This design was run with a modified .lib file in place of the original IHP SG13G2 PDK's. Gate delays, capacitances and power were changed (see the excerpt below), so these are not the results of the original IHP SG13G2. The PDK's .lef, .gds and wire RC files are unchanged.

[src/rtl/mbldcm_pkg.sv]
// Shared types and constants for the BLDC frequency ramp controller and its phase accumulator.
package mbldcm_pkg;

   localparam int cFreqWidthDef = 32;
   localparam int cStepWidthDef = 16;
   localparam logic [2:0] cSectorCount = 3'd6;

   typedef enum logic [1:0] {
      IDLE = 2'd0,
      UP   = 2'd1,
      DOWN = 2'd2,
      STOP = 2'd3
   } rampState_t;

endpackage

[src/rtl/mbldcm_phase_acc.sv]
// Phase accumulator: the frequency word is added every cycle, and each carry-out advances the sector 0..5.
// Latency: one cycle from the accumulator carry to oPhase. Backpressure: none; iHold freezes the accumulator and the sector.
module mbldcm_phase_acc
   import mbldcm_pkg::*;
#(
   parameter int pFreqWidth = cFreqWidthDef
) (
   input  logic                  iClock,
   input  logic                  iReset_n,
   input  logic                  iHold,
   input  logic [pFreqWidth-1:0] iFreq,
   output logic [2:0]            oPhase
);

   logic [pFreqWidth-1:0] accQ;
   logic [pFreqWidth:0]   accSum;

   assign accSum = {1'b0, accQ} + {1'b0, iFreq};

   always_ff @(posedge iClock) begin
      if (!iReset_n) begin
         accQ   <= '0;
         oPhase <= '0;
      end else if (!iHold) begin
         accQ <= accSum[pFreqWidth-1:0];
         if (accSum[pFreqWidth]) begin
            oPhase <= (oPhase == cSectorCount - 3'd1) ? 3'd0 : oPhase + 3'd1;
         end
      end
   end

endmodule

[src/rtl/mbldcm_ramp_ctrl.sv]
// Frequency ramp controller: steps oFreqCurrent toward a latched target on iTick; iStop forces 0 (optional phase: MBLDCM_RAMP_PHASE_EN).
// Latency: outputs are registered, one cycle after the inputs. Backpressure: none; iLatchTarget and iTick are single-cycle strobes.
module mbldcm_ramp_ctrl
   import mbldcm_pkg::*;
#(
   parameter int pFreqWidth = cFreqWidthDef,
   parameter int pStepWidth = cStepWidthDef
) (
   input  logic                  iClock,
   input  logic                  iReset_n,
   input  logic                  iLatchTarget,
   input  logic [pFreqWidth-1:0] iFreqTarget,
   input  logic                  iTick,
   input  logic [pStepWidth-1:0] iStep,
   input  logic                  iStop,
   output logic [pFreqWidth-1:0] oFreqCurrent,
   output logic                  oFreqReflected,
   output logic                  oStop,
   output logic [2:0]            oPhase
);

   localparam int cCmpW = (pFreqWidth > pStepWidth) ? pFreqWidth : pStepWidth;

   rampState_t            stateQ, stateNext;
   logic [pFreqWidth-1:0] targetQ, targetNext;
   logic [pFreqWidth-1:0] currentNext;
   logic                  reflectedNext;
   logic                  stopNext;
   logic [cCmpW-1:0]      stepEff;
   logic [cCmpW-1:0]      diffUp;
   logic [cCmpW-1:0]      diffDown;

   always_comb begin
      targetNext    = iLatchTarget ? iFreqTarget : targetQ;
      currentNext   = oFreqCurrent;
      stateNext     = stateQ;
      stepEff       = (iStep == '0) ? cCmpW'(1) : cCmpW'(iStep);
      diffUp        = cCmpW'(targetQ) - cCmpW'(oFreqCurrent);
      diffDown      = cCmpW'(oFreqCurrent) - cCmpW'(targetQ);
      reflectedNext = 1'b0;
      stopNext      = 1'b0;

      if (iStop) begin
         currentNext = '0;
         stateNext   = STOP;
      end else if (stateQ == STOP) begin
         // Leaving STOP parks in IDLE so direction is judged from 0 against the new target.
         if (iLatchTarget) begin
            stateNext = IDLE;
         end
      end else begin
         // A direction that no longer matches the target waits one cycle for the state to turn.
         if (iTick && stateQ == UP && targetQ > oFreqCurrent) begin
            currentNext = (diffUp <= stepEff) ? targetQ
                                              : pFreqWidth'(cCmpW'(oFreqCurrent) + stepEff);
         end else if (iTick && stateQ == DOWN && targetQ < oFreqCurrent) begin
            currentNext = (diffDown <= stepEff) ? targetQ
                                                : pFreqWidth'(cCmpW'(oFreqCurrent) - stepEff);
         end
         if (targetQ > currentNext) begin
            stateNext = UP;
         end else if (targetQ < currentNext) begin
            stateNext = DOWN;
         end else begin
            stateNext = IDLE;
         end
      end

      reflectedNext = (stateNext == IDLE) && (currentNext == targetNext);
      stopNext      = (stateNext == STOP);
   end

   always_ff @(posedge iClock) begin
      if (!iReset_n) begin
         stateQ         <= IDLE;
         targetQ        <= '0;
         oFreqCurrent   <= '0;
         oFreqReflected <= 1'b1;
         oStop          <= 1'b0;
      end else begin
         stateQ         <= stateNext;
         targetQ        <= targetNext;
         oFreqCurrent   <= currentNext;
         oFreqReflected <= reflectedNext;
         oStop          <= stopNext;
      end
   end

`ifdef MBLDCM_RAMP_PHASE_EN
   mbldcm_phase_acc #(
      .pFreqWidth (pFreqWidth)
   ) uPhaseAcc (
      .iClock   (iClock),
      .iReset_n (iReset_n),
      .iHold    (stateQ == STOP),
      .iFreq    (oFreqCurrent),
      .oPhase   (oPhase)
   );
`else
   assign oPhase = 3'd0;
`endif

endmodule

[config.mk]
export PLATFORM = ihp-sg13g2
export DESIGN_NAME = mbldcm_ramp_ctrl
export DESIGN_NICKNAME = d
export VERILOG_FILES = /design/src/rtl/mbldcm_pkg.sv /design/src/rtl/mbldcm_phase_acc.sv /design/src/rtl/mbldcm_ramp_ctrl.sv
export SDC_FILE = /design/constraint.sdc
export NUM_CORES = 1
export LEC_CHECK = 0
export ABC_AREA = 1
export BUFFER_PORTS_ARGS = -buffer_cell sg13g2_buf_2
export CAP_MARGIN = 5
export CORE_MARGIN = 20
export CORE_UTILIZATION = 25
export DETAILED_ROUTE_END_ITERATION = 12
export LIB_FILES = /design/modified/sg13g2_stdcell_typ_1p20V_25C.lib
export PLACE_DENSITY = 0.44
export SLEW_MARGIN = 20
export SYNTH_ARGS = -nofsm -noshare
export SYNTH_HDL_FRONTEND = slang
export SYNTH_SLANG_ARGS = --single-unit
export TNS_END_PERCENT = 50
[constraint.sdc]
create_clock -name iClock -period 4.9 [get_ports iClock]
set_clock_uncertainty 0.2 [all_clocks]
set_input_delay 0.49 -clock iClock [delete_from_list [all_inputs] [get_ports iClock]]
set_output_delay 0.49 -clock iClock [all_outputs]
set_load 0.1 [all_outputs]
[ihp-sg13g2_excerpts/config.mk]
# Some lines of ihp-sg13g2/config.mk
# The design's config.mk overrides what is set with ?=.
export DONT_USE_CELLS += \
sg13g2_lgcp_1 \
sg13g2_sighold \
sg13g2_slgcp_1 \
sg13g2_dfrbp_2
export IO_PLACER_V ?= Metal2
export IO_PLACER_H ?= Metal3
export MIN_ROUTING_LAYER    ?= Metal2
export MAX_ROUTING_LAYER    ?= Metal5
[ihp-sg13g2_excerpts/tech.lef]
# Some lines of ihp-sg13g2/lef/sg13g2_tech.lef
LAYER Metal2
  TYPE ROUTING ;
  DIRECTION VERTICAL ;
  PITCH 0.48 ;
  WIDTH 0.20 ;
END Metal2
LAYER Metal3
  TYPE ROUTING ;
  DIRECTION HORIZONTAL ;
  PITCH 0.42 ;
  WIDTH 0.20 ;
END Metal3
LAYER Metal4
  TYPE ROUTING ;
  DIRECTION VERTICAL ;
  PITCH 0.48 ;
  WIDTH 0.20 ;
END Metal4
LAYER Metal5
  TYPE ROUTING ;
  DIRECTION HORIZONTAL ;
  PITCH 0.42 ;
  WIDTH 0.20 ;
END Metal5
# Some lines of ihp-sg13g2/lef/sg13g2_stdcell.lef
SITE CoreSite
  CLASS CORE ;
  SIZE 0.48 BY 3.78 ;
END CoreSite
[ihp-sg13g2_excerpts/setRC.tcl]
# Some lines of ihp-sg13g2/setRC.tcl
# kohm/um and pF/um, for estimates until the routed wires are extracted.
set_layer_rc -layer Metal2 -resistance 2.53519E-03 -capacitance 1.69121E-04
set_layer_rc -layer Metal3 -resistance 1.54329E-03 -capacitance 1.82832E-04
set_layer_rc -layer Metal4 -resistance 6.31424E-04 -capacitance 1.66454E-04
set_layer_rc -layer Metal5 -resistance 6.84051E-04 -capacitance 8.57431E-05
set_wire_rc -signal -resistance 2.07259E-03 -capacitance 1.73072E-04
set_wire_rc -clock -resistance 2.48603E-03 -capacitance 1.44812E-04
[ihp-sg13g2_excerpts/modified/cells.lib]
/* modified .lib: these are not the original PDK's values */
/* Excerpt of the modified library that the flow read. It holds, for a selection of cell families,
   the type with the most total area after synthesis of run 1. Some cells of the worst setup path
   after layout of run 1 are included. Delay tables are given for some arcs of that path, cut to the
   rows and columns near its slews and loads. Further tables are examples, with their first few
   index points only. Other cells, attributes and tables are omitted. */
/* /design/modified/sg13g2_stdcell_typ_1p20V_25C.lib (modified) */
library (sg13g2_stdcell_typ_1p20V_25C) {
  delay_model : table_lookup;
  capacitive_load_unit (1,pf);
  leakage_power_unit : "1pW";
  time_unit : "1ns";
  voltage_unit : "1V";
  nom_voltage : 1.2;
  power_lut_template (POWER_7x7ds1) {
    variable_1 : input_transition_time;
    variable_2 : total_output_net_capacitance;
  }
  lu_table_template (TIMING_DELAY_7x7ds1) {
    variable_1 : input_net_transition;
    variable_2 : total_output_net_capacitance;
  }
  power_lut_template (passive_POWER_7x1ds1) {
    variable_1 : input_transition_time;
  }
  cell (sg13g2_a21oi_1) {
    area : 9.072;
    cell_leakage_power : 151.11;
    pin (Y) {
      direction : "output";
      function : "!((A1*A2)+B1)";
      timing () {
        related_pin : "A1";
        timing_sense : negative_unate;
        timing_type : combinational;
        cell_rise (TIMING_DELAY_7x7ds1) {
          index_1 ("0.0186, 0.0966");
          index_2 ("0.001, 0.0234, 0.039");
          values ( \
            "0.0708344, 0.269842, 0.405791", \
            "0.109698, 0.318855, 0.455445" \
          );
        }
      }
    }
    pin (A1) {
      direction : "input";
      capacitance : 0.00301392;
    }
    pin (A2) {
      direction : "input";
      capacitance : 0.00304949;
    }
    pin (B1) {
      direction : "input";
      capacitance : 0.00287829;
    }
  }
  cell (sg13g2_and2_1) {
    area : 9.072;
    cell_leakage_power : 196.782;
    pin (X) {
      direction : "output";
      function : "(A*B)";
      timing () {
        related_pin : "B";
        timing_sense : positive_unate;
        timing_type : combinational;
        cell_fall (TIMING_DELAY_7x7ds1) {
          index_1 ("0.0186, 0.0966");
          index_2 ("0.001, 0.0234");
          values ( \
            "0.0626737, 0.120324", \
            "0.0993132, 0.158117" \
          );
        }
      }
    }
    pin (A) {
      direction : "input";
      capacitance : 0.00203405;
    }
    pin (B) {
      direction : "input";
      capacitance : 0.0020289;
    }
  }
  cell (sg13g2_buf_8) {
    area : 23.5872;
    cell_leakage_power : 775.813;
    pin (X) {
      direction : "output";
      function : "A";
      timing () {
        related_pin : "A";
        timing_sense : positive_unate;
        timing_type : combinational;
        cell_rise (TIMING_DELAY_7x7ds1) {
          index_1 ("0.0186, 0.0966");
          index_2 ("0.001, 0.1872");
          values ( \
            "0.0815708, 0.187918", \
            "0.136771, 0.244835" \
          );
        }
      }
    }
    pin (A) {
      direction : "input";
      capacitance : 0.00796618;
    }
  }
  cell (sg13g2_dfrbpq_1) {
    area : 48.9888;
    cell_leakage_power : 745.353;
    pin (Q) {
      direction : "output";
      function : "IQ";
      timing () {
        related_pin : "CLK";
        timing_sense : non_unate;
        timing_type : rising_edge;
        cell_rise (TIMING_DELAY_7x7ds1) {
          index_1 ("0.0186, 0.0966");
          index_2 ("0.039, 0.0648");
          values ( \
            "0.235736, 0.2997", \
            "0.269789, 0.333435" \
          );
        }
      }
    }
    pin (CLK) {
      direction : "input";
      capacitance : 0.00299125;
      internal_power () {
        rise_power (passive_POWER_7x1ds1) {
          index_1 ("0.0186, 0.0966, 0.174");
          values ( \
            "0.00762229, 0.00735574, 0.00737396" \
          );
        }
      }
    }
    pin (D) {
      direction : "input";
      capacitance : 0.00153319;
    }
    pin (RESET_B) {
      direction : "input";
      capacitance : 0.00549359;
    }
    ff (IQ,IQN) {
      clear : "RESET_B'";
      clocked_on : "CLK";
      next_state : "D";
    }
  }
  cell (sg13g2_inv_1) {
    area : 5.4432;
    cell_leakage_power : 91.9847;
    pin (Y) {
      direction : "output";
      function : "!(A)";
      timing () {
        related_pin : "A";
        timing_sense : negative_unate;
        timing_type : combinational;
        cell_rise (TIMING_DELAY_7x7ds1) {
          index_1 ("0.0186, 0.0966, 0.174");
          index_2 ("0.001, 0.0234");
          values ( \
            "0.0320809, 0.132439", \
            "0.0621401, 0.198711", \
            "0.0771565, 0.251207" \
          );
        }
      }
    }
    pin (A) {
      direction : "input";
      capacitance : 0.00220794;
    }
  }
  cell (sg13g2_nand2_1) {
    area : 7.2576;
    cell_leakage_power : 112.931;
    pin (Y) {
      direction : "output";
      function : "!(A*B)";
      timing () {
        related_pin : "B";
        timing_sense : negative_unate;
        timing_type : combinational;
        cell_fall (TIMING_DELAY_7x7ds1) {
          index_1 ("0.0186, 0.0966, 0.174");
          index_2 ("0.001, 0.0234");
          values ( \
            "0.0308536, 0.112794", \
            "0.0525311, 0.145253", \
            "0.0650947, 0.172796" \
          );
        }
      }
      internal_power () {
        related_pin : "B";
        rise_power (POWER_7x7ds1) {
          index_1 ("0.0186, 0.0966, 0.174");
          index_2 ("0.001, 0.0234");
          values ( \
            "0.00147698, 0.00158869", \
            "0.00136147, 0.00148561", \
            "0.00144956, 0.00143892" \
          );
        }
      }
    }
    pin (A) {
      direction : "input";
      capacitance : 0.00300137;
    }
    pin (B) {
      direction : "input";
      capacitance : 0.00309724;
    }
  }
  cell (sg13g2_nor2_1) {
    area : 7.2576;
    pin (Y) {
      direction : "output";
      function : "!(A+B)";
      timing () {
        related_pin : "B";
        timing_sense : negative_unate;
        timing_type : combinational;
        cell_rise (TIMING_DELAY_7x7ds1) {
          index_1 ("0.0186, 0.0966");
          index_2 ("0.001, 0.0234");
          values ( \
            "0.0552922, 0.261899", \
            "0.0909765, 0.316973" \
          );
        }
      }
    }
    pin (A) {
      direction : "input";
      capacitance : 0.00255417;
    }
    pin (B) {
      direction : "input";
      capacitance : 0.00245201;
    }
  }
  cell (sg13g2_nor2_2) {
    area : 10.8864;
    cell_leakage_power : 127.713;
    pin (Y) {
      direction : "output";
      function : "!(A+B)";
    }
    pin (A) {
      direction : "input";
      capacitance : 0.00487479;
    }
    pin (B) {
      direction : "input";
      capacitance : 0.00470763;
    }
  }
  cell (sg13g2_nor3_2) {
    area : 16.3296;
    pin (Y) {
      direction : "output";
      function : "!(A+B+C)";
      timing () {
        related_pin : "C";
        timing_sense : negative_unate;
        timing_type : combinational;
        cell_rise (TIMING_DELAY_7x7ds1) {
          index_1 ("0.0186, 0.0966");
          index_2 ("0.001, 0.0468");
          values ( \
            "0.0722247, 0.395501", \
            "0.108463, 0.441229" \
          );
        }
      }
    }
    pin (A) {
      direction : "input";
      capacitance : 0.00483814;
    }
    pin (B) {
      direction : "input";
      capacitance : 0.00483151;
    }
    pin (C) {
      direction : "input";
      capacitance : 0.00468035;
    }
  }
  cell (sg13g2_o21ai_1) {
    area : 9.072;
    cell_leakage_power : 94.98;
    pin (Y) {
      direction : "output";
      function : "!((A1+A2)*B1)";
      timing () {
        related_pin : "A2";
        timing_sense : negative_unate;
        timing_type : combinational;
        cell_rise (TIMING_DELAY_7x7ds1) {
          index_1 ("0.0186, 0.0966, 0.174");
          index_2 ("0.001, 0.0234");
          values ( \
            "0.0502961, 0.186073", \
            "0.0755918, 0.216713", \
            "0.0933461, 0.246644" \
          );
        }
      }
      internal_power () {
        related_pin : "B1";
        rise_power (POWER_7x7ds1) {
          index_1 ("0.0186, 0.0966, 0.174");
          index_2 ("0.001, 0.0234, 0.039");
          values ( \
            "0.00108747, 0.00141724, 0.00141235", \
            "0.000988987, 0.00126568, 0.00129071", \
            "0.0010842, 0.0011728, 0.00126035" \
          );
        }
      }
    }
    pin (A1) {
      direction : "input";
      capacitance : 0.00374242;
    }
    pin (A2) {
      direction : "input";
      capacitance : 0.00370807;
    }
    pin (B1) {
      direction : "input";
      capacitance : 0.00356269;
    }
  }
  cell (sg13g2_or2_1) {
    area : 9.072;
    cell_leakage_power : 139.023;
    pin (X) {
      direction : "output";
      function : "(A+B)";
      timing () {
        related_pin : "A";
        timing_sense : positive_unate;
        timing_type : combinational;
        cell_rise (TIMING_DELAY_7x7ds1) {
          index_1 ("0.0186, 0.0966, 0.174");
          index_2 ("0.001, 0.0234");
          values ( \
            "0.0512937, 0.11133", \
            "0.0851127, 0.145625", \
            "0.106922, 0.168226" \
          );
        }
      }
    }
    pin (A) {
      direction : "input";
      capacitance : 0.00182687;
    }
    pin (B) {
      direction : "input";
      capacitance : 0.00169987;
    }
  }
  cell (sg13g2_tiehi) {
    area : 7.2576;
    cell_leakage_power : 57.4854;
    pin (L_HI) {
      direction : "output";
      function : "1";
    }
  }
  cell (sg13g2_xnor2_1) {
    area : 14.5152;
    cell_leakage_power : 227.877;
    pin (Y) {
      direction : "output";
      function : "!(A^B)";
      timing () {
        related_pin : "A";
        timing_sense : non_unate;
        timing_type : combinational;
        cell_rise (TIMING_DELAY_7x7ds1) {
          index_1 ("0.0186, 0.0966");
          index_2 ("0.001, 0.0234, 0.039");
          values ( \
            "0.0592917, 0.203192, 0.301218", \
            "0.0893122, 0.238255, 0.336678" \
          );
        }
      }
    }
    pin (A) {
      direction : "input";
      capacitance : 0.0053407;
    }
    pin (B) {
      direction : "input";
      capacitance : 0.00483389;
    }
  }
}
# results with the modified .lib
# --- Yosys cells after proc, flatten, opt, wreduce, memory -nomap -nowiden ---
# Cells that the tools add are included.
totals:
  mem_count: 0
  romBits: 0
  out_inout_bits: 37
  ram_bits: 0
  latch_bits: 0
  input_bits: 53
  ff_bits: 68
  wordCells: 42
op_classes:
  muxes: 15
  bitwise: 0
  shift: 0
  eq_ne: 5
  add_sub_neg: 4
  n_lt_le_gt_ge: 6
  n_mul: 0
  n_div: 0
  reduce_logical: 7
ops:
  columns: ["op", "n"]
  rows:
  - ["2-to-1 mux 32 bit", 9]
  - ["greater-than comparator 32 bit", 2]
  - ["<= comparator 32 x 16 -> 1 bit", 2]
  - ["< comparator 32 bit", 2]
  - ["subtractor 32 bit", 2]
  - ["adder 32 x 16 -> 32 bit", 1]
  - ["equality test 32 bit", 1]
  - ["subtractor 32 x 16 -> 32 bit", 1]
  - ["zero test 16 bit", 1]
  - ["2-to-1 mux 16 bit", 1]
  - ["2-to-1 mux 2 bit", 5]
  - ["equality test 2 bit (second input constant)", 3]
  - ["logical AND 1 bit", 5]
  - ["equality test 2 x 1 -> 1 bit (second input constant)", 1]
  - ["zero test 2 bit", 1]

# --- Logic depth before layout (Yosys ltp) ---
# Gate-level depths: netlist of run 1.
logic_depth:
  depth_word: 15
  depth_mapped: 49
  mapped_depth_nobuf: 45

# --- Worst setup path after synthesis of run 1 ---
# OpenSTA, ideal clock, no wires.
synth_timing:
  path_kind: "register -> register"
  from: "reg oFreqCurrent[6]"
  to: "reg oFreqReflected"
  path_stages_with_launch: 43
  setup_ps: 109
  t_required_ps: 4591
  arrival_time_ps: 3594
  path_buffers: 8
  setup_slack_ps: 997
  period_less_slack_ps: 3903
  cell_sequence: "dfrbpq_1 buf_4 inv_4 nand2_1 and2_1 buf_4 nand2_2 nor2_2 nand2_2 nand2_2 nand2_2 nand2b_2 buf_8 nand2b_2 nand2_1 nand2_1 nand2_2 nand2_2 [7 not listed] buf_8 buf_16 buf_16 nand2_1 nand3_1 nand3_1 buf_4 nand2b_1 nand2b_2 nand2_1 nand2_1 nor2_1 nand2_1 nor2_2 nand4_1 o21ai_1 nand2_2 nor2_2"
synth_between:
  elab_chain_len: 14
  word_cells_on_any_way: 27
  cone_classes: "4 x add/sub; 6 x order compare; 1 x eq/ne; 12 x mux; 4 x reduce/logical"
synth_rtl:
  columns: ["item", "line_no", "rtl"]
  rows:
  - ["start, declared", "mbldcm_ramp_ctrl.sv:16", "output logic [pFreqWidth-1:0] oFreqCurrent,"]
  - ["start signal, assigned", "mbldcm_ramp_ctrl.sv:83", "oFreqCurrent <= currentNext;"]
  - ["subtractor 32 bit", "mbldcm_ramp_ctrl.sv:39", "diffDown = cCmpW'(oFreqCurrent) - cCmpW'(targetQ);"]
  - ["<= comparator 32 x 16 -> 1 bit", "mbldcm_ramp_ctrl.sv:57", "currentNext = (diffDown <= stepEff) ? targetQ"]
  - ["2-to-1 mux 32 bit", "mbldcm_ramp_ctrl.sv:57", null]
  - ["2-to-1 mux 32 bit", "mbldcm_ramp_ctrl.sv:56", "end else if (iTick && stateQ == DOWN && targetQ < oFreqCurrent) begin"]
  - ["2-to-1 mux 32 bit", "mbldcm_ramp_ctrl.sv:53", "if (iTick && stateQ == UP && targetQ > oFreqCurrent) begin"]
  - ["2-to-1 mux 32 bit", "mbldcm_ramp_ctrl.sv:46", "end else if (stateQ == STOP) begin"]
  - ["2-to-1 mux 32 bit", "mbldcm_ramp_ctrl.sv:43", "if (iStop) begin"]
  - ["< comparator 32 bit", "mbldcm_ramp_ctrl.sv:62", "end else if (targetQ < currentNext) begin"]
  - ["2-to-1 mux 2 bit", "mbldcm_ramp_ctrl.sv:62", null]
  - ["2-to-1 mux 2 bit", "mbldcm_ramp_ctrl.sv:60", "if (targetQ > currentNext) begin"]
  - ["2-to-1 mux 2 bit", "mbldcm_ramp_ctrl.sv:46", null]
  - ["2-to-1 mux 2 bit", "mbldcm_ramp_ctrl.sv:43", null]
  - ["zero test 2 bit", "mbldcm_ramp_ctrl.sv:69", "reflectedNext = (stateNext == IDLE) && (currentNext == targetNext);"]
  - ["logical AND 1 bit (*)", "mbldcm_ramp_ctrl.sv:69", null]
  - ["end signal, assigned", "mbldcm_ramp_ctrl.sv:84", "oFreqReflected <= reflectedNext;"]
  - ["end, declared", "mbldcm_ramp_ctrl.sv:17", "output logic oFreqReflected,"]
# Mark *: on every way between the ends. The rest lies on a longest branch, timed or not. The select of a mux whose other input is x is not followed.
# A chain may end at the register's enable or synchronous reset.

# --- Worst setup path in the final report of run 1 ---
layout_timing:
  from: "reg oFreqCurrent[13]"
  to: "reg oFreqReflected"
# Same word-level chain as after synthesis.

# --- Use of the excerpt's cells after synthesis of run 1 ---
synth_cells_by_type:
  columns: ["cell_type", "n", "total_area_um2"]
  rows:
  - ["nand2_1", 762, 5530.3]
  - ["dfrbpq_1", 68, 3331.2]
  - ["o21ai_1", 210, 1905.1]
  - ["inv_1", 327, 1779.9]
  - ["buf_8", 71, 1674.7]
  - ["xnor2_1", 66, 958.0]
  - ["nor2_2", 42, 457.2]
  - ["nor2_1", 50, 362.9]
  - ["and2_1", 8, 72.6]
  - ["a21oi_1", 5, 45.4]
  - ["or2_1", 2, 18.1]
  - ["nor3_2", 1, 16.3]
  - ["tiehi", 1, 7.3]
  - ["types not in the excerpt (21)", 799, 8453.3]
  - ["all cells", 2412, 24612.3]

# --- Worst setup path after layout of run 1, arc by arc ---
# With extracted wires. A load is pins plus wire; the timer also models wire resistance, so a delay can differ from the table's value at that load.
layout_launch:
  path_kind: "register -> register"
  launch_clock_arrival_ns: 0.3198
layout_arcs:
  columns: ["cell_type", "arc", "edges", "wire_delay_in_ns", "input_slew_ns", "fanout", "load_pF", "arc_delay_ns", "t_out_ns"]
  rows:
  - ["dfrbpq_1", "CLK to Q", "rise to rise", 0.0000, 0.0370, 6, 0.0437, 0.2550, 0.5748]
  - ["inv_2", "A to Y", "rise to fall", 0.0005, 0.1618, 2, 0.0085, 0.0914, 0.6667]
  - ["nand2_1", "A to Y", "fall to rise", 0.0000, 0.0634, 3, 0.0244, 0.1000, 0.7668]
  - ["inv_2", "A to Y", "rise to fall", 0.0008, 0.1009, 2, 0.0096, 0.0788, 0.8464]
  - ["nor2_2", "B to Y", "fall to rise", 0.0001, 0.0523, 5, 0.0337, 0.2249, 1.0714]
  - ["nand2_2", "A to Y", "rise to fall", 0.0007, 0.2394, 4, 0.0239, 0.1305, 1.2026]
  - ["nor2_2", "B to Y", "fall to rise", 0.0001, 0.1033, 3, 0.0256, 0.2217, 1.4243]
  - ["nand2_2", "A to Y", "rise to fall", 0.0008, 0.1972, 3, 0.0162, 0.0993, 1.5244]
  - ["nor3_2", "C to Y", "fall to rise", 0.0002, 0.0752, 2, 0.0111, 0.1712, 1.6958]
  - ["nand2_2", "B to Y", "rise to fall", 0.0001, 0.1692, 2, 0.0087, 0.0806, 1.7766]
  - ["nand3_1", "B to Y", "fall to rise", 0.0001, 0.0466, 1, 0.0068, 0.0503, 1.8270]
  - ["nand2_2", "A to Y", "rise to fall", 0.0001, 0.0518, 1, 0.0033, 0.0370, 1.8640]
  - ["[10 not listed]", null, null, null, null, null, null, null, null]
  - ["nand2_1", "B to Y", "fall to rise", 0.0000, 0.0569, 1, 0.0038, 0.0422, 3.3225]
  - ["nand3_1", "A to Y", "rise to fall", 0.0000, 0.0334, 2, 0.0082, 0.0819, 3.4045]
  - ["and2_1", "B to X", "fall to fall", 0.0001, 0.0802, 4, 0.0198, 0.1405, 3.5450]
  - ["nand3b_1", "B to Y", "fall to rise", 0.0004, 0.0724, 1, 0.0079, 0.0627, 3.6081]
  - ["nand2_1", "B to Y", "rise to fall", 0.0001, 0.0527, 1, 0.0032, 0.0487, 3.6569]
  - ["nor2_1", "B to Y", "fall to rise", 0.0000, 0.0304, 1, 0.0081, 0.1269, 3.7838]
  - ["nand3b_1", "C to Y", "rise to fall", 0.0001, 0.1299, 1, 0.0048, 0.1030, 3.8870]
  - ["inv_1", "A to Y", "fall to rise", 0.0000, 0.0633, 1, 0.0176, 0.1386, 4.0256]
  - ["nand4_1", "C to Y", "rise to fall", 0.0005, 0.1323, 1, 0.0039, 0.1209, 4.1471]
  - ["o21ai_1", "A2 to Y", "fall to rise", 0.0000, 0.0966, 1, 0.0064, 0.1099, 4.2570]
  - ["nand2_2", "B to Y", "rise to fall", 0.0000, 0.0906, 1, 0.0065, 0.0606, 4.3176]
  - ["nor2_2", "A to Y", "fall to rise", 0.0000, 0.0355, 1, 0.0028, 0.0778, 4.3955]
layout_capture:
  arrival_time_ns: 4.3955
  t_required_ns: 4.9233
  setup_slack_ns: 0.5278

# results with the modified .lib
==> summary.txt, run 1 <==
Outcome
  • Status: complete, but fails checks
  • Failing checks: max-fanout violations

Global route
  • GRT busiest layer: Metal2
  • GRT Metal4 Usage: 0.107%
  • Vias in the first global route: 14569
  • GR Util Metal2: 14.2%
  • Metal3 usage: 12.4%
  • GRT Overall Usage: 6.64%
  • Total congestion overflow: 0
  • Initial antenna violation count: 0
  • First-pass GRT wire length: 97200 um
  • Largest net degree at the start of global routing: 17

Clocking
  • Root Driver: buf_16
  • CTS sink count: around 70
  • CTS tree: done
  • Maximum clock path buffer count: 2
  • Worst-path clk slew: ~0.040 ns
  • Clock latency on the worst-skew pair: 0.34 ns
  • H-tree lvl count: 4
  • Post-cts sizing count: 0
  • Num CTS Buffers: 17

Die
  • Core area: a little under 100000 um^2
  • Std cell rows: 82
  • Die area: 125000 um^2
  • Chip Width: 354 um
  • I/O pins: 90
  • Tap cells: 0
  • Die H: 354 um
  • Starting Density: around a quarter

Placement
  • Number of port buffers: 86
  • Post-DP HPWL: 57400 um
  • Placer Congestion: 0.502
  • Placed cell area: 23400 um^2

STA
  • Setup TNS: 0 ns
  • Final Hold Fails: 0
  • FMAX: 229 MHz
  • Pins Over Slew Limit: 0
  • Max-fanout violation count: 1
  • Max transition margin: 75.3%
  • Worst hold margin: 0.231 ns
  • RSZ-0062 raised after global routing: no
  • Minimum clock period after layout: 4.37 ns
  • Period utilization: between 80% and 90%
  • Final setup fails: 0
  • Worst-margin pin slew: 0.621 ns

Drt
  • # DRC: 0
  • Antenna-violating nets left: 0
  • WL/cell: 25.7 um
  • Iter 0 DRT Violations: roughly 730
  • Detailed-route vias per instance: 5.60
  • Drt total wl: 64800 um
  • Initial DRT Pass Iterations: 4
  • Detailed-route via count: 14106

Critical path
  • Worst r2r src: oFreqCurrent[13]
  • Crit-path max FO: 8
  • Worst stage delay on the critical path: 0.25 ns
  • Setup crit end kind: flop
  • Worst setup path startpoint: oFreqCurrent[13]
  • WS Path Type: flop to flop
  • Worst setup SP type: flop
  • CP max stage cell: dfrbpq_1
  • Worst EP arrival: 4.40 ns
  • CP required: slightly below 5 ns

Finish
  • Final instance area: 24400 um^2
  • N_diodes: 0
  • Fillcell total: a little over 7000
  • FF/Latch Area: about 3300 um^2
  • Final core utilization: 25.1%
  • Multi-input gate area: 15200 um^2
  • Syn-to-layout area delta: -0.833%
  • NumNets Final: 2562
  • Share of cells above drive strength 1: 15.7%

Yosys
  • Post-synth design cell area: 24600 um^2
  • Compound-Gate Fraction of Synth Area: 8.08%
  • Largest family of logic cells by synthesized area: simple AND/OR/NAND/NOR gates
  • Mux contribution to synthesized area: 0%
  • Post-synth cell types: 34
  • Seq/Total Area, Yosys: between 10 and 15%
  • XOR/XNOR Fraction of Synth Area: 5.37%
  • Mean Syn Cell Area: between 10 and 15 um^2
  • Simple-gate share of the synthesized area: 48.3%
  • Mapped Cells: 2412
  • Post-synthesis sequential element count: 68
  • Yosys warns: 1

Power and ir drop
  • Leak Pwr: 4630 nW
  • Pwr dens: about 110 nW/um^2
  • VDD IR max: 0.0153 V
  • Pwr Total: 2.72 mW

Flow run
  • Max-cap violations: 0

Min path
  • Worst hold start: stateQ[0]
  • Min-delay worst type: flop to flop
==> layout by cell type (no fill, tap or decap), types with 2 or more instances in the layout <==
cell      instances
o21ai_1         210
nand3_1         268
nor2_2           42
a21oi_1           5
and2_1            8
a21o_1            3
nand2_1         762
tielo             3
nand2_2         102
nand2b_1        100
or2_1             2
nor3_1            3
dfrbpq_1         68
inv_2            58
buf_2            91
buf_8             3
nor4_1            5
buf_4            12
buf_16           17
inv_1           327
xor2_1           25
inv_8             8
nand4_1          45
tiehi            68
buf_1            82
nand2b_2          7
inv_4            53
nand3b_1         21
nor2b_1           2
nor2_1           50
xnor2_1          66
==> report_power, final <==
part / switching, mW / total [mW] / internal, mW
Sequential: 0.0426 / 0.591 / 0.548
Combinational: 0.957 / 1.35 / 0.389
Clock: 0.231 / 0.783 / 0.548
Total: 1.23 / 2.72 / 1.48
==> layer usage <==
layer	vias to the layer above	wire length [um]
Metal5	-	0
Metal4	0	1750
Metal3	277	33400
Metal2	6337	29700
Metal1	7492	-
==> sequential cells by signal (all words and copies together), names as in the netlist <==
name / count
oFreqCurrent: 32
targetQ: 32
stateQ: 2
oFreqReflected: 1
oStop: 1
==> per-stage QoR <==
stage	setup slack, ns	cells
3_5_place_dp	0.393	2487
4_1_cts	0.339	2516
3_3_place_gp	0.371	2487
2_1_floorplan	0.997	2481
6_report	0.528	2519
5_1_grt	0.0575	2519
==> logic make-up after synthesis <==
logic type / after synthesis
buffers and inverters: 613
flip-flops: 68
XOR/XNOR: 91
other: 2
AO/OA/AOI/OAI: 218
AND/OR/NAND/NOR: 1420
==> final timing paths <==
check                                       to  slack [ns]  cells past startpoint
worst min register to register       stateQ[0]        0.23                      4
worst min-delay path                 stateQ[0]        0.23                      4
worst max register to register  oFreqReflected        0.53                     33
worst max-delay path            oFreqReflected        0.53                     33
==> critical path, delay by kind of cell (launching register included) <==
family,cells,cell delay [ns]
AO/OA/AOI/OAI,1,0.11
buffers and inverters,7,1.12
flip-flops,1,0.25
AND/OR/NAND/NOR,25,2.58
==> synthesized netlist by cell type <==
master / count / area [um^2]
dfrbpq_1: 68 / 3330
buf_16: 11 / 499
nand2_1: 762 / 5530
or2_1: 2 / 18.1
buf_4: 45 / 653
inv_4: 53 / 577
tiehi: 1 / 7.26
inv_2: 58 / 421
or4_1: 1 / 14.5
nand2b_2: 7 / 102
inv_8: 8 / 145
nor2_1: 50 / 363
buf_8: 71 / 1670
nand2b_1: 100 / 907
buf_2: 14 / 127
buf_1: 26 / 189
nand3b_1: 21 / 267
tielo: 1 / 7.26
inv_1: 327 / 1780
nor2_2: 42 / 457
nor3_1: 3 / 27.2
and2_1: 8 / 72.6
nor2b_1: 2 / 18.1
nand3_1: 268 / 2430
nand2_2: 102 / 1110
xor2_1: 25 / 363
xnor2_1: 66 / 958
nor4_1: 5 / 54.4
nand4_1: 45 / 490
o21ai_1: 210 / 1910
nor2b_2: 1 / 12.7
a21o_1: 3 / 38.1
nor3_2: 1 / 16.3
a21oi_1: 5 / 45.4
==> area by class of cell <==
class	instances	share of cell area [%]
clock buffer	29	3.87
inverter	446	12.0
multi-input combinational	1729	62.3
sequential	68	13.6
tie	71	2.11
timing repair buffer	176	6.11
==> what timing repair did <==
| action | in CTS | in global routing |
|---|---|---|
| hold endpoints to repair | 0 | 0 |
| hold buffers | 0 | 0 |
| setup buffers | 0 | 3 |
| endpoints found under the setup margin | 0 | 1 |
Power figures use the tool's default switching activity.
==> run 2, diff against run 1 <==
CELL_PAD_IN_SITES_DETAIL_PLACEMENT = 0   (was unset)
CELL_PAD_IN_SITES_GLOBAL_PLACEMENT = 1   (was unset)
CTS_CLUSTER_DIAMETER = 200   (was unset)
PLACE_DENSITY = 0.5   (was 0.44)
# results with the modified .lib
==> summary.txt, run 2 (synthesized netlist as in run 1, its figures left out) <==
Die
  • Die area: 125000 um^2 (unchanged)
  • I/O pins: 90 (unchanged)
  • Starting Density: 25.3% (unchanged)
  • Std cell rows: 82 (unchanged)
  • Chip Width: 354 um (unchanged)
  • Die H: 354 um (unchanged)
  • Core area: 97200 um^2 (unchanged)
  • Tap cells: 0 (unchanged)

Global route
  • First-pass GRT wire length: 103000 um (+6.1%)
  • Total congestion overflow: 0 (unchanged)
  • Metal3 usage: 14.1% (+1.7 points)
  • GR Util Metal2: 14.6% (+0.46 points)
  • GRT busiest layer: Metal2
  • Vias in the first global route: 14975 (+2.8%)
  • Largest net degree at the start of global routing: 17 (unchanged)
  • GRT Overall Usage: 7.20% (+0.56 points)
  • Initial antenna violation count: 0 (unchanged)
  • GRT Metal4 Usage: 0.00335% (-0.10 points)

Power and ir drop
  • Comb pwr share: 49.9% (+0.4 points)
  • Clock share of power: 28.5% (-0.3 points)
  • P_sw: 1.26 mW (+2.2%)
  • Cell-internal power: 1.49 mW (about the same)
  • Seq pwr share: 21.6% (about the same)
  • VDD IR max: 0.00284 V (-81%)
  • Net Sw Frac: 45.7% (+0.51 points)
  • Leak Pwr: 4610 nW (-0.45%)
  • Pwr dens: 113 nW/um^2 (+1.0%)

Critical path
  • Worst stage delay on the critical path: 0.26 ns (about the same)
  • Worst setup SP type: flop
  • Worst setup path startpoint: targetQ[1]
  • Reg2reg setup slack: 0.39 ns (-0.14 ns)
  • Top cell by count, worst path: nand2_1
  • CP required: 4.92 ns (about the same)
  • Worst EP arrival: 4.53 ns (+0.13 ns)
  • Worst r2r src: targetQ[1]
  • CP max stage cell: dfrbpq_1
  • Worst setup path end: oFreqReflected
  • Reg2reg path depth: 35 (+6.1%)
  • Setup crit end kind: flop
  • WS Path Type: flop to flop
  • Crit-path max FO: 8 (unchanged)
  • Worst R2R End: oFreqReflected

Finish
  • Most frequent cells in the layout: nand2_1, inv_1, nand3_1
  • Most common library cell in the layout ignoring fill and taps: nand2_1
  • Fillcell total: 7267 (+1.5%)
  • Syn-to-layout area delta: -0.818% (about the same)
  • Share of cells above drive strength 1: 15.9% (+0.27 points)
  • NumNets Final: 2564 (+0.078%)
  • N_diodes: 0 (unchanged)
  • Final core utilization: 25.1% (about the same)
  • Top flop regs: oFreqCurrent x32, targetQ x32, stateQ x2

Outcome
  • Failing checks: max-fanout violations
  • Status: complete, but fails checks

Placement
  • Number of port buffers: 86 (unchanged)
  • Post-DP HPWL: 62100 um (+8.2%)
  • Placer Congestion: 0.501 (-0.30%)
  • Post-Place Worst Slack: 0.226 ns (-0.167 ns)

Drt
  • Detailed-route via count: 13875 (-1.6%)
  • Initial DRT Pass Iterations: 5 (+1)
  • Metal4 Wirelength: 756 um (-57%)
  • Detailed-route vias per instance: 5.50 (-1.7%)
  • Antenna-violating nets left: 0 (unchanged)
  • WL/cell: 27.6 um (+7.1%)
  • Metal3 WL: 37400 um (+12%)
  • # DRC: 0 (unchanged)
  • Metal2 wire length: 31300 um (+5.3%)
  • Iter 0 DRT Violations: 532 (-27%)
  • Drt total wl: 69500 um (+7.2%)

STA
  • Max transition margin: 81.0% (+5.8 points)
  • Worst-margin pin slew: 0.475 ns (-0.145 ns)
  • Setup WS post-layout: 0.391 ns (-0.137 ns)
  • Final Hold Fails: 0 (unchanged)
  • Minimum clock period after layout: 4.51 ns (+0.137 ns)
  • Period utilization: 92.0% (+2.8 points)
  • Max-fanout violation count: 1 (unchanged)
  • Pins Over Slew Limit: 0 (unchanged)
  • Final setup fails: 0 (unchanged)
  • FMAX: 222 MHz (-3.0%)

Clocking
  • Maximum clock path buffer count: 2 (unchanged)
  • Root Driver: buf_16
  • H-tree lvl count: 4 (unchanged)
  • CTS tree: done
  • Num CTS Buffers: 17 (unchanged)
  • CTS Hold Bufs: 0 (unchanged)
  • Worst-path clk slew: 0.04 ns (about the same)
  • Clock latency on the worst-skew pair: 0.34 ns (about the same)
  • CTS sink count: 68 (unchanged)

Min path
  • Min-delay worst type: primary input to flop

Flow run
  • Max-cap violations: 0 (unchanged)
[run 2: repair_timing]
| action | CTS | global route |
|---|---|---|
| setup endpoints to repair | 0 | 3 |
| resized for setup | 0 | 4 |
| setup buffers | 0 | 4 |
[run 2: power by group through the flow]
stage / clock (mW) / sequential [mW] / combinational [mW]
2_1_floorplan: 0 / 0.626 / 1.07
3_3_place_gp: 0 / 0.601 / 1.38
3_5_place_dp: 0 / 0.600 / 1.37
4_1_cts: 0.797 / 0.594 / 1.38
5_1_grt: 0.824 / 0.598 / 1.56
6_report: 0.784 / 0.593 / 1.37
[run 2: cell type report]
type | instances | area (um^2) | area share, %
clock buffer | 29 | 945 | 3.87
inverter | 446 | 2920 | 12.0
multi-input combinational | 1729 | 15200 | 62.3
sequential | 68 | 3330 | 13.6
tie | 71 | 515 | 2.11
timing repair buffer | 178 | 1500 | 6.12
[run 2: worst min-delay path by stage]
| stage | start | endpoint | slack, ns | depth (start not counted) |
|---|---|---|---|---|
| floorplan | stateQ[0] | stateQ[1] | 0.16 | 4 |
| global placement | targetQ[11] | targetQ[11] | 0.27 | 4 |
| detailed placement | stateQ[0] | stateQ[1] | 0.26 | 4 |
| CTS | iFreqTarget[23] | targetQ[23] | 0.19 | 5 |
| global route | iFreqTarget[23] | targetQ[23] | 0.20 | 5 |
| finish | iFreqTarget[30] | targetQ[30] | 0.24 | 5 |
[run 2: metal layers]
metal / vias up / share of wire [%]
Metal1: 7490 / -
Metal2: 6232 / 45
Metal3: 153 / 54
Metal4: 0 / 1.1
Metal5: - / 0
[run 2: worst max-delay path: cells and delay by family (launching register included)]
family	cells	cell delay (ns)
xor gates and xnor gates	2	0.35
DFF	1	0.26
AOI/OAI and AO/OA	1	0.11
buffers and inverters	5	0.77
and+or+nand+nor	27	2.71
[run 2: through the flow]
step                 TNS (ns)  power [mW]  std cells  hold WS (ns)  instance area (um^2)
detailed placement          0        1.97       2488         0.261                 23400
CTS                         0        2.77       2517         0.189                 24400
floorplan                   0        1.70       2481         0.156                 25100
global placement            0        1.98       2487         0.267                 23400
global route        -0.000568        2.98       2521         0.202                 24400
finish                      0        2.75       2521         0.243                 24400
==> run 3, diff against run 2 <==
ABC_AREA = unset   (was 1)
PLACE_DENSITY = 0.49   (was 0.5)
# results with the modified .lib
==> summary.txt, run 3 <==
Critical path
  • Setup crit end kind: flop
  • WS Path Type: flop to flop
  • Family with the most delay on the worst path: compound AO/OA/AOI/OAI gates
  • CP max stage cell: a221oi_1
  • CP required: 4.94 ns (+0.02 ns)
  • Worst stage delay on the critical path: 0.33 ns (+0.07 ns)
  • Worst setup SP type: flop
  • Crit-path max FO: 4 (-4)
  • Worst Path Buf+Inv: 11 (+6)
  • Worst EP arrival: 5.89 ns (+1.36 ns)

Finish
  • Most common library cell in the layout ignoring fill and taps: buf_1
  • Final core utilization: 32.9% (+7.8 points)
  • Syn-to-layout area delta: 30.5%
  • Most frequent cells in the layout: buf_1, o21ai_1, nand2_1
  • N_diodes: 0 (unchanged)
  • Final instance area: 36700 um^2 (+50%)
  • FF/Latch Area: 3350 um^2 (+0.60%)
  • NumNets Final: 3583 (+40%)
  • Multi-input gate area: 20900 um^2 (+37%)
  • Top flop regs: oFreqCurrent x32, targetQ x32, stateQ x2
  • Fillcell total: 7948 (+9.4%)
  • Finished Layout Cells: 3543 (+41%)
  • Share of cells above drive strength 1: 12.6% (-3.3 points)

Power and ir drop
  • VDD IR max: 0.00768 V (+170%)
  • Pwr Total: 4.09 mW (+49%)
  • Leak Pwr: 4810 nW (+4.3%)
  • Pwr dens: 111 nW/um^2 (-1.1%)

STA
  • RSZ-0062 raised after global routing: yes
  • Final Hold Fails: 0 (unchanged)
  • Max transition margin: 76.9% (-4.2 points)
  • Worst hold margin: 0.230 ns (-0.0124 ns)
  • Worst-margin pin slew: 0.580 ns (+0.105 ns)
  • Pins Over Slew Limit: 0 (unchanged)
  • Final setup fails: 3 (+3)
  • FMAX: 171 MHz (-23%)
  • Period utilization: 119% (+27 points)
  • Minimum clock period after layout: 5.85 ns (+1.34 ns)
  • Setup WS post-layout: -0.950 ns (-1.34 ns)
  • Max-fanout violation count: 1 (unchanged)

Die
  • Chip Width: 375 um (+6.1%)
  • Die area: 141000 um^2 (+13%)
  • Die H: 375 um (+6.1%)
  • Starting Density: 25.2% (-0.097 points)
  • Tap cells: 0 (unchanged)
  • Core area: 111000 um^2 (+15%)
  • I/O pins: 90 (unchanged)
  • Std cell rows: 88 (+7.3%)

Drt
  • Drt total wl: 114000 um (+64%)
  • # DRC: 0 (unchanged)
  • Antenna-violating nets left: 0 (unchanged)
  • Detailed-route via count: 21938 (+58%)
  • Top Metal Used: Metal5
  • WL/cell: 32.1 um (+16%)
  • Iter 0 DRT Violations: 1441 (+170%)
  • Metal2 wire length: 51400 um (+64%)
  • Initial DRT Pass Iterations: 5 (unchanged)
  • Metal3 WL: 56100 um (+50%)
  • Metal4 Wirelength: 5960 um (+690%)
  • Detailed-route vias per instance: 6.19 (+13%)

Clocking
  • Root Driver: buf_16
  • H-tree lvl count: 4 (unchanged)
  • Worst-path clk slew: 0.04 ns (about the same)
  • CTS sink count: 68 (unchanged)
  • CTS Hold Bufs: 0 (unchanged)
  • CTS tree: done
  • Clock latency on the worst-skew pair: 0.36 ns (+0.02 ns)
  • Maximum clock path buffer count: 2 (unchanged)
  • Num CTS Buffers: 17 (unchanged)

Global route
  • Initial antenna violation count: 0 (unchanged)
  • Largest net degree at the start of global routing: 17 (unchanged)
  • First-pass GRT wire length: 164000 um (+59%)
  • Total congestion overflow: 0 (unchanged)
  • Vias in the first global route: 22088 (+47%)
  • GRT Overall Usage: 10.3% (+3.1 points)

Outcome
  • Status: complete, but fails checks
  • Failing checks: max-fanout violations, negative setup slack

Yosys
  • Top cell type's share of synthesized area: 11.8% (-11 points)
  • Post-synth cell types: 44 (+29%)
  • Post-synthesis sequential element count: 68 (unchanged)
  • Seq/Total Area, Yosys: 11.8% (-1.7 points)
  • Mean Syn Cell Area: 11.2 um^2 (+9.5%)
  • Post-synth top cells: o21ai_1, nand2_1, nor2_1
  • Mapped Cells: 2516 (+4.3%)
  • Top FF cell, synth: dfrbpq_1
  • Most common cell in the netlist: o21ai_1
  • Post-synth design cell area: 28100 um^2 (+14%)
  • Yosys top cell by area: dfrbpq_1
  • Yosys warns: 1 (unchanged)
  • Synth top area cells: dfrbpq_1, o21ai_1, nand2_1

Placement
  • Cells after DPL: 3432 (+38%)
  • Number of port buffers: 86 (unchanged)
  • Post-DP HPWL: 99400 um (+60%)
  • Placer Congestion: 0.552 (+10%)
  • Placed cell area: 34300 um^2 (+46%)

Min path
  • Min-delay worst type: primary input to flop

Flow run
  • Max-cap violations: 0 (unchanged)
run 3: area by class of cell:
class | count | area share, %
flip-flops and latches | 68 | 9.13
clock buffers | 32 | 2.63
repair buffers | 1250 | 28.4
multi-input cells | 2021 | 56.9
tie cells | 71 | 1.40
inverters | 101 | 1.57
run 3: final timing paths:
kind / from / cells past startpoint / slack (ns) / end
worst min register to register: stateQ[1] / 3 / 0.24 / oStop
worst max register to register: targetQ[3] / 31 / -0.95 / stateQ[1]
worst min-delay path: iFreqTarget[16] / 3 / 0.23 / targetQ[16]
worst max-delay path: targetQ[3] / 31 / -0.95 / stateQ[1]
run 3: per-layer routing:
metal	up-vias	GRT usage [%]
Metal5	-	0
Metal4	25	0.565
Metal3	841	18.5
Metal2	10294	22.3
Metal1	10778	-
run 3: power breakdown:
part           total [mW]  internal, mW  switching, mW
Combinational        2.69          1.04           1.64
Sequential          0.596         0.557         0.0388
Clock               0.802         0.555          0.243
run 3: what timing repair did:
action                     in CTS  in global routing
setup endpoints to repair      31                 29
gates resized for setup        91                 55
setup buffers                  58                 30
gates cloned                    0                  0
pin swaps                      98                 61
run 3: logic make-up after synthesis:
family          Yosys count  share of synthesized area, %
simple gates           1156                          37.5
other cells               2                        0.0516
buf+inv                 425                          14.9
xor+xnor                148                          7.64
flops                    68                          11.8
compound gates          681                          25.7
mux                      36                          2.39
run 3: worst min-delay path, stage by stage:
cell	delay [ns]
buf_2	0.12
nand2_1	0.05
a21oi_1	0.08
run 3: per-stage QoR:
stage | setup TNS [ns] | setup WS [ns]
after floorplan | -0.322 | -0.183
after global placement | -23.40 | -1.79
after detailed placement | -24.25 | -1.86
after CTS | -2.39 | -0.853
after global routing | -5.86 | -1.19
final | -2.61 | -0.950
